[src/rtl/m10k_write_sram1.sv]
// CSR loader for SRAM1: writes the row-pointer word to address 0, then packs a
// stream of 4-bit column indices into four zero-padded 256-bit words at 1..4.
module m10k_write_sram1 (
   input  logic         i_clk,
   input  logic         i_rstn,
   input  logic         i_write_start,
   input  logic         i_write_reset,
   input  logic [255:0] i_row_ptr,
   input  logic [8:0]   i_nnz,
   input  logic         i_col_valid,
   input  logic [3:0]   i_col_idx,
   output logic         o_col_ready,
   output logic         o_write_en,
   output logic [4:0]   o_write_addr,
   output logic [255:0] o_write_data,
   output logic [3:0]   o_state,
   output logic         o_done
);

   typedef enum logic [3:0] {
      S_WRITE_RP = 4'd0,
      S_FILL     = 4'd1,
      S_WRITE_CI = 4'd2,
      S_DONE     = 4'd6,
      S_IDLE     = 4'd15
   } state_e;

   state_e         state_q, state_d;
   logic [255:0]   rp_buf_q, rp_buf_d;
   logic [255:0]   pack_buf_q, pack_buf_d;
   logic [8:0]     nnz_q, nnz_d;
   logic [8:0]     k_q, k_d;
   logic [1:0]     word_idx_q, word_idx_d;
   logic           accept;

   assign accept = (state_q == S_FILL) && i_col_valid;

   // NOTE: every variable gets its hold value first so no branch can leave one
   // unassigned, which would otherwise infer a latch.
   always_comb begin
      state_d    = state_q;
      rp_buf_d   = rp_buf_q;
      pack_buf_d = pack_buf_q;
      nnz_d      = nnz_q;
      k_d        = k_q;
      word_idx_d = word_idx_q;
      case (state_q)
         S_IDLE: begin
            if (i_write_start) begin
               rp_buf_d   = i_row_ptr;
               nnz_d      = (i_nnz > 9'd256) ? 9'd256 : i_nnz;
               k_d        = '0;
               word_idx_d = '0;
               pack_buf_d = '0;
               state_d    = S_WRITE_RP;
            end
         end
         S_WRITE_RP: begin
            state_d = (nnz_q == 9'd0) ? S_WRITE_CI : S_FILL;
         end
         S_FILL: begin
            if (accept) begin
               pack_buf_d[{k_q[5:0], 2'b00} +: 4] = i_col_idx;
               k_d = k_q + 9'd1;
               // Close the word when it is full or the last entry has arrived.
               if ((k_q[5:0] == 6'd63) || (k_q == nnz_q - 9'd1)) begin
                  state_d = S_WRITE_CI;
               end
            end
         end
         S_WRITE_CI: begin
            if (word_idx_q == 2'd3) begin
               state_d = S_DONE;
            end else begin
               word_idx_d = word_idx_q + 2'd1;
               pack_buf_d = '0;
               state_d    = (k_q < nnz_q) ? S_FILL : S_WRITE_CI;
            end
         end
         S_DONE: begin
            if (i_write_reset) begin
               state_d = S_IDLE;
            end
         end
         default: state_d = S_IDLE;
      endcase
   end

   // NOTE: sequential state uses non-blocking assignments so all registers
   // update together from the values sampled at the clock edge.
   always_ff @(posedge i_clk or negedge i_rstn) begin
      if (!i_rstn) begin
         state_q    <= S_IDLE;
         rp_buf_q   <= '0;
         pack_buf_q <= '0;
         nnz_q      <= '0;
         k_q        <= '0;
         word_idx_q <= '0;
      end else begin
         state_q    <= state_d;
         rp_buf_q   <= rp_buf_d;
         pack_buf_q <= pack_buf_d;
         nnz_q      <= nnz_d;
         k_q        <= k_d;
         word_idx_q <= word_idx_d;
      end
   end

   always_comb begin
      o_col_ready  = 1'b0;
      o_write_en   = 1'b0;
      o_write_addr = 5'd0;
      o_write_data = '0;
      case (state_q)
         S_WRITE_RP: begin
            o_write_en   = 1'b1;
            o_write_data = rp_buf_q;
         end
         S_FILL: o_col_ready = 1'b1;
         S_WRITE_CI: begin
            o_write_en   = 1'b1;
            o_write_addr = 5'd1 + {3'd0, word_idx_q};
            o_write_data = pack_buf_q;
         end
         default: ;
      endcase
   end

   assign o_state = state_q;
   assign o_done  = (state_q == S_DONE);

endmodule

[config.mk]
export PLATFORM = asap7
export DESIGN_NAME = m10k_write_sram1
export DESIGN_NICKNAME = d
export VERILOG_FILES = /design/src/rtl/m10k_write_sram1.sv
export SDC_FILE = /design/constraint.sdc
export NUM_CORES = 1
export LEC_CHECK = 0
export ABC_AREA = 1
export BUFFER_PORTS_ARGS = -buffer_cell BUFx3_ASAP7_75t_R
export CORE_ASPECT_RATIO = 1.1
export CORE_MARGIN = 1
export CORE_UTILIZATION = 62
export CORNER = TC
export DETAILED_ROUTE_END_ITERATION = 16
export PLACE_DENSITY = 0.88
export SYNTH_ARGS = -nofsm -noshare
export SYNTH_HDL_FRONTEND = slang
export SYNTH_SLANG_ARGS = --single-unit
[constraint.sdc]
# times in ps, capacitances in fF
create_clock -name i_clk -period 1072 [get_ports i_clk]
set_input_delay 53.6 -clock i_clk [delete_from_list [all_inputs] [get_ports i_clk]]
set_output_delay 53.6 -clock i_clk [all_outputs]
set_load 2 [all_outputs]
==> flow_summary.toml, run 1 <==
[synth]
ys_seq_area_share_pct = 50.0
ys_ff_latch = 536
synth-async-reset-ratio_pct = 100
synth_ff_type = "DFFASRHQNx1"
synth_cell_types = 39
netlist_area_um2 = 406
syn_area_per_cell_um2 = 0.148
yosys_warnings = 1
synthCells = 2750

[detailed_routing]
wire_per_inst_um = 2.76
vias = 34500
drtIter0Drc = 1068
vias_per_cell = 7.76
dr.pass1.iters = 4
drcViolationCount = 0
ant_nets = 0
wl_um = 12300

[clocking]
cts_made_buffers = 29
post-cts-setup-buffers = 0
clkLatencyLatePin_ps = 102
hold_buffers = 533
cts_num_sinks = 536
cts_htree_levels = 1
cts_max_path_buffers = 3
cts_tree = "built"
clk_pin_slew_worst_paths_ps = 22
cts_root_buffer = "BUFx8"

[hold_path]
hold_depth = 4
worstHoldPathType = "input pin to flip-flop"
worstHoldStart = "i_row_ptr[90]"

[timing]
tns_ps = 0
hold_viol_final = 0
post-route-period-util_pct = 80.1
worst_clock_skew_ps = 9.39
hold_ws_ps = 2.10
drv_slew = 152
setup_viol = 0
worst_pin_slew_ps = 550
fin_crit_ps = 858
setup_ws_ps = 214
relSlewSlack_pct = -72.0
rsz0062_at_grt = "false"
fmax_mhz = 1170

[worst_setup_path]
cp_slowest_stage_delay_ps = 138
rrSetupSlack_ps = 214
crit_slowest_cell = "INVx3"
crit_cells = 12
crit_family = "simple AND/OR/NAND/NOR gates"
critPathLaunch = "o_state[0]"
critPathArrivalTime_ps = 954
worstReg2RegStart = "o_state[0]"
worstPathCellList = "INVx2, AND4x2, INVx3, OAI21x1, INVx2, NAND2x2, BUFx3, NOR2x2, NAND2x2, INVx1, NAND2x1, NAND2x1"
required_ps = 1168
worst-path-buf-inv = 5
cp-end-kind = "flip-flop"
start_kind = "flip-flop"
cp_max_fo = 68
worstSetupPathType = "flip-flop to flip-flop"
reg2reg_depth = 12

[place]
place_ws_ps = 230
place.gp.congestion = 0.629
dpl_cell_area_um2 = 469
dp_hpwl_um = 7830
portBuffers = 539

[global_route]
grt_use_total_pct = 18.5
grt_pass1_vias = 30700
grt.overflow.total = 0
grt_max_degree = 161
grt_pass1_wl_um = 17900

[cells_and_area]
layout-drive-gt1-share_pct = 30.0
stdcell_area_um2 = 523
syn_to_final_growth_pct = 28.8
antenna_cells = 0
final_common_cell = "BUFx2"
final_util_pct = 80.3
layout_common_cells = "BUFx2, BUFx3, DFFASRHQNx1, TIEHIx1, INVx1"
fin_nets = 4499

[floorplanning]
core-area_um2 = 651
rows = 99
start_util_pct = 62.4
ios = 542
die_w_um = 26.4
die_h_um = 28.8
die_area_um2 = 761

[power_and_ir_drop]
p_per_area_nw_per_um2 = 3540
ir_worst_vdd_uv = 3130
p_leak_nw = 427

[job]
drv_cap = 0

[status]
outcome = "finished with violations"
violations = "max-slew violations"
[cell usage after synthesis (all sizes together) (14+ instances only)]
master | n | area, um^2
DFFASRHQN | 536 | 203
INV | 398 | 17.6
AO21 | 321 | 28.1
OAI21 | 251 | 29.3
AND3 | 211 | 18.5
AO22 | 198 | 26.0
BUF | 194 | 15.5
NOR2 | 181 | 16.1
NAND2 | 174 | 15.8
OAI22 | 126 | 18.4
OA21 | 38 | 3.88
OR3 | 24 | 2.10
AND2 | 20 | 1.75
AOI21 | 15 | 1.75
OR4 | 14 | 1.43
[worst paths after layout]
path,to
setup / recovery,pack_buf_q[39]
hold / removal,rp_buf_q[90]
setup reg to reg,pack_buf_q[39]
hold reg to reg,pack_buf_q[216]
max in group asynchronous,rp_buf_q[157]
min in group asynchronous,rp_buf_q[16]
[cells by family (layout without fill, tap and decap cells)]
group	count (synthesis)	count (layout)	synth area share, %
flops	536	536	50.0
xor+xnor	19	19	0.751
other cells	2	538	0.0215
compound gates	951	951	26.5
buf+inv	592	1552	8.16
fa+ha+maj	2	2	0.0646
simple gates	648	648	14.5
[state kept, by name (all words and copies together) (netlist names)]
signal and count:
nnz_q 9, o_state 4, pack_buf_q 256, word_idx_q 2, rp_buf_q 256, k_q 9
[worst min-delay path: cells and delay by family]
| family | cells | cell delay (ps) |
|---|---|---|
| buffers and inverters | 3 | 48 |
| AOI/OAI and AO/OA | 1 | 21 |
[layout make-up]
type,count,area (um^2)
Tap cell,198,5.77
Fill cell,2777,128
Clock inverter,7,0.612
Sequential cell,536,203
Tie cell,538,23.5
Timing Repair Buffer,1102,91.6
Multi-Input combinational cell,1620,170
Inverter,398,17.7
Clock buffer,45,10.9
[power by group]
group | switching, mW | internal [mW]
Clock | 0.207 | 0.214
Combinational | 0.492 | 0.247
Sequential | 0.0891 | 0.601
Total | 0.788 | 1.06
[stage by stage]
stage,cells,power [mW]
floorplan,3286,1.26
global placement,3845,1.37
detailed placement,3845,1.39
CTS,4430,1.83
global route,4444,1.89
finish,4444,1.85
[layer usage]
metal | routed length [um] | vias to the layer above | track usage (%)
M1 | - | 11700 | -
M2 | 3380 | 18400 | 41.4
M3 | 6170 | 3971 | 39.1
M4 | 2210 | 447 | 6.53
M5 | 485 | 18 | 4.03
M6 | 15 | 4 | 0
M7 | 2 | - | 0
Power figures use the tool's default switching activity.
==> run 2, diff against run 1 <==
--- a/config.mk
+++ b/config.mk
@@ -9,10 +9,10 @@
 export BUFFER_PORTS_ARGS = -buffer_cell BUFx3_ASAP7_75t_R
 export CORE_ASPECT_RATIO = 1.1
 export CORE_MARGIN = 1
-export CORE_UTILIZATION = 62
+export CORE_UTILIZATION = 52
 export CORNER = TC
 export DETAILED_ROUTE_END_ITERATION = 16
-export PLACE_DENSITY = 0.88
+export PLACE_DENSITY = 0.79
 export SYNTH_ARGS = -nofsm -noshare
 export SYNTH_HDL_FRONTEND = slang
 export SYNTH_SLANG_ARGS = --single-unit
==> constraint.sdc (replaced) <==
# times in ps, capacitances in fF
create_clock -name i_clk -period 740 [get_ports i_clk]
set_input_delay 37 -clock i_clk [delete_from_list [all_inputs] [get_ports i_clk]]
set_output_delay 37 -clock i_clk [all_outputs]
set_load 2 [all_outputs]
==> flow_summary.toml, run 2 (synthesis gave the netlist of run 1 again) <==
[clocking]
cts_max_path_buffers = 3
cts_tree = "built"
clkLatencyLatePin_ps = 107
cts_htree_levels = 1
clk_pin_slew_worst_paths_ps = 22
cts_num_sinks = 536
cts_made_buffers = 29
hold_buffers = 796
post-cts-setup-buffers = 0
cts_root_buffer = "BUFx8"

[timing]
rsz0062_at_grt = "false"
fmax_mhz = 1710
hold_viol_final = 0
post-route-period-util_pct = 78.8
relSlewSlack_pct = 2.97
setup_viol = 0
drv_slew = 0
worst_pin_slew_ps = 310
tns_ps = 0
worst_clock_skew_ps = 14.0
fin_crit_ps = 583

[detailed_routing]
drtIter0Drc = 1050
drcViolationCount = 0
ant_nets = 0
wl_um = 12500
dr.pass1.iters = 6
vias_per_cell = 7.38
vias = 35400
wire_per_inst_um = 2.60

[place]
dp_cells = 3926
place.gp.congestion = 0.602
dp_hpwl_um = 8190
portBuffers = 539

[worst_setup_path]
reg2reg_depth = 9
cp-end-kind = "output pin"
worstPathCellList = "AND3x1, AND2x2, INVx4, BUFx6f, OAI22x1, BUFx3"
worstSetupPathType = "flip-flop to output pin"
worstReg2RegEnd = "pack_buf_q[245]"
critPathLaunch = "o_state[3]"
rrSetupSlack_ps = 206
crit_slowest_cell = "DFFASRHQNx1"
cp_slowest_stage_delay_ps = 71
start_kind = "flip-flop"
required_ps = 703
critPathArrivalTime_ps = 546
cp_max_fo = 45
worstReg2RegStart = "k_q[2]"

[global_route]
grt_use_m4_pct = 4.81
grt.overflow.total = 0
grt.m2_usage_pct = 36.5
grt_max_degree = 134
busiest_layer = "M2"
grt_pass1_vias = 31300
grt_use_total_pct = 16.1
grtUsagem3_pct = 34.1
grt_pass1_wl_um = 18300

[cells_and_area]
syn_to_final_growth_pct = 34.2
fillers = 3467
layout_common_cells = "BUFx2, BUFx3, DFFASRHQNx1, TIEHIx1, INVx1"
final_cells = 4803
layout-drive-gt1-share_pct = 34.4
ff_latch_area_um2 = 203
final_common_cell = "BUFx2"
fin_nets = 4785
multi_input_area_um2 = 170
top_regs = "pack_buf_q x256, rp_buf_q x256"
antenna_cells = 0

[power_and_ir_drop]
p_per_area_nw_per_um2 = 4960
p_leak_nw = 461
ir_worst_vdd_uv = 3530

[hold_path]
min_to = "pack_buf_q[8]"
worstHoldPathType = "input pin to flip-flop"
hold_depth = 5
worstHoldStart = "i_col_idx[0]"

[floorplanning]
rows = 108
die_area_um2 = 897
die_w_um = 28.6
core-area_um2 = 775
ios = 542
die_h_um = 31.3
start_util_pct = 52.4

[job]
drv_cap = 0

[status]
outcome = "completed"
## run 2: per-stage QoR
step / worst slack, ps / area [um^2] / power [mW] / hold slack, ps / utilization, %
3_3_place_gp: 230 / 472 / 2.01 / 58.7 / 60.9
6_report: 157 / 545 / 2.70 / 3.38 / 70.3
3_5_place_dp: 229 / 472 / 2.02 / 58.8 / 60.9
2_1_floorplan: 391 / 429 / 1.82 / 10.3 / -
4_1_cts: 170 / 542 / 2.68 / -29.0 / 70.0
5_1_grt: 145 / 545 / 2.76 / -0.263 / 70.3
## run 2: how the worst max path moves through the flow
stage / slack, ps / endpoint / cells after the start
after CTS: 170 / o_write_data[153] / 6
after global placement: 230 / pack_buf_q[14] / 11
after global routing: 145 / o_write_data[153] / 6
final: 157 / o_write_data[219] / 6
after detailed placement: 229 / pack_buf_q[14] / 11
after floorplan: 391 / pack_buf_q[196] / 10
## run 2: area by class of cell
cell class,instances,share of cell area (%)
sequential,536,37.3
multi-input combinational,1620,31.1
timing repair buffer,1388,20.3
tie,538,4.32
inverter,398,3.26
clock buffer,43,2.05
tap,271,1.45
clock inverter,9,0.145
## run 2: critical path: cells and delay by family (launching register included)
| kind | cells | cell delay (ps) |
|---|---|---|
| AO/OA/AOI/OAI | 1 | 25 |
| buffers and inverters | 3 | 167 |
| flip-flops | 1 | 71 |
| AND/OR/NAND/NOR | 2 | 118 |
## run 2: report_power, final
part / switching, mW / leakage [nW] / internal (mW) / total, mW
sequential: 0.130 / 87.9 / 0.870 / 1.00
combinational: 0.721 / 355 / 0.356 / 1.08
clock: 0.305 / 18.1 / 0.320 / 0.625
total: 1.16 / 461 / 1.55 / 2.70
## run 2: metal layers
metal	vias to the layer above	wire [um]
M7	-	0
M6	0	0
M5	2	505
M4	440	1870
M3	3525	6320
M2	19200	3770
M1	12200	-
==> run 3, diff against run 2 <==
==> constraint.sdc (replaced) <==
# times in ps, capacitances in fF
create_clock -name i_clk -period 480 [get_ports i_clk]
set_input_delay 24 -clock i_clk [delete_from_list [all_inputs] [get_ports i_clk]]
set_output_delay 24 -clock i_clk [all_outputs]
set_load 2 [all_outputs]
==> flow_summary.toml, run 3 (synthesis gave the netlist of run 1 again) <==
[status]
outcome = "finished with violations"
violations = "negative hold slack, max-slew violations, negative setup slack"

[timing]
setup_ws_ps = -18.2
hold_viol_final = 2
worst_clock_skew_ps = 12.1
fmax_mhz = 2010
drv_slew = 25
fin_crit_ps = 498
worst_pin_slew_ps = 324
setup_viol = 97
hold_ws_ps = -2.94
relSlewSlack_pct = -1.35
post-route-period-util_pct = 104

[worst_setup_path]
critPathArrivalTime_ps = 474
worst-path-buf-inv = 3
cp-end-kind = "output pin"
cp_slowest_stage_delay_ps = 76
required_ps = 456
start_kind = "flip-flop"
crit_family = "buffers and inverters"
reg2reg_depth = 8
cp_max_fo = 67
worstSetupPathType = "flip-flop to output pin"
worstReg2RegStart = "o_state[1]"
crit_slowest_cell = "DFFASRHQNx1"
crit_cells = 6
critPathLaunch = "o_state[2]"
worstPathCellList = "AND3x4, AND2x2, BUFx10, BUFx16f, AO22x1, BUFx3"

[place]
dp_hpwl_um = 8240
portBuffers = 539
place_ws_ps = 33.8
place.gp.congestion = 0.606

[cells_and_area]
layout_common_cells = "BUFx2, BUFx3, DFFASRHQNx1, TIEHIx1, INVx1"
final_common_cell = "BUFx2"
fillers = 3257
top_regs = "pack_buf_q x256, rp_buf_q x256"
fin_nets = 5055
syn_to_final_growth_pct = 39.7
antenna_cells = 0
layout-drive-gt1-share_pct = 38.1

[clocking]
clkLatencyLatePin_ps = 105
cts_max_path_buffers = 3
cts_made_buffers = 29
cts_root_buffer = "BUFx8"
cts_num_sinks = 536
cts_tree = "built"
cts_htree_levels = 1
clk_pin_slew_worst_paths_ps = 19

[detailed_routing]
vias_per_cell = 7.42
drcViolationCount = 0
wl_um = 13500
dr.pass1.iters = 4
drtIter0Drc = 1054
wire_per_inst_um = 2.65
vias = 37700
ant_nets = 0

[job]
drv_cap = 0

[power_and_ir_drop]
p_leak_nw = 498
p_per_area_nw_per_um2 = 7480
total_power_mw = 4.24
ir_worst_vdd_uv = 5020

[global_route]
grt.overflow.total = 0
grt_max_degree = 160
grt_use_total_pct = 16.1
grt_pass1_vias = 31600
grt_pass1_wl_um = 18300

[floorplanning]
core-area_um2 = 775
die_h_um = 31.3
ios = 542
start_util_pct = 52.4
rows = 108
die_area_um2 = 897
die_w_um = 28.6

[hold_path]
worstHoldPathType = "input pin to async pin"
-- run 3: cell count changes in the layout (fill, tap and decap cells not counted), moves of 2 or more --
cell,before,now
BUFx2,826,1065
BUFx3,551,566
BUFx16f,26,31
INVx4,4,9
BUFx8,10,6
BUFx6f,7,16
BUFx10,8,10
-- run 3: tightest hold or removal path, cell delays in order --
cell    delay [ps]
BUFx2           13
BUFx2           15
BUFx2           17
BUFx12          23
BUFx6f          42
-- run 3: repair_timing --
action / in CTS / in global routing
resized for setup: 0 / 5
endpoints found under the setup margin: 0 / 150
hold buffers: 805 / 257
setup buffers: 0 / 1
hold endpoints to repair: 594 / 198
-- run 3: final cells by class --
type | count | area (um^2) | area share, %
Clock inverter | 14 | 1.24 | 0.219
Multi-Input combinational cell | 1620 | 170 | 29.9
Timing Repair Buffer | 1658 | 133 | 23.5
Clock buffer | 40 | 10.6 | 1.87
Inverter | 398 | 17.8 | 3.13
Tap cell | 271 | 7.90 | 1.39
Tie cell | 538 | 23.5 | 4.15
Sequential cell | 536 | 203 | 35.8
-- run 3: routing by layer --
metal  routed length [um]  vias up  GRT usage [%]  part of all wire (%)
M1                      -    12800              -                     -
M2                   3860    20200           36.7                    29
M3                   6970     4117           34.2                    52
M4                   2120      490           4.62                    16
M5                    494       12           3.54                   3.7
M6                     10        4              0                 0.074
M7                      7        -              0                 0.052
-- run 3: final timing paths --
kind	slack, ps	endpoint
max in group asynchronous	282	pack_buf_q[70]
worst min register to register	60	pack_buf_q[152]
worst max register to register	12	rp_buf_q[238]
worst min-delay path	-3	pack_buf_q[1]
min in group i_clk	2	nnz_q[4]
worst max-delay path	-18	o_write_data[172]
-- run 3: per-stage QoR --
step / area, um^2 / hold WS, ps / instances / setup TNS (ps) / util (%)
3_3_place_gp: 475 / 29.3 / 3951 / 0 / 61.3
3_5_place_dp: 475 / 31.1 / 3951 / 0 / 61.3
6_report: 567 / -2.94 / 5075 / -841 / 73.2
4_1_cts: 546 / -52.0 / 4810 / 0 / 70.4
2_1_floorplan: 429 / -2.67 / 3286 / 0 / -
5_1_grt: 567 / -0.945 / 5075 / -1732 / 73.2
-- run 3: report_power, final --
part           internal [mW]  leakage (nW)  switching (mW)
clock network          0.479          17.9           0.485
registers               1.34          87.9           0.180
logic                  0.601           392            1.15
total                   2.42           498            1.82
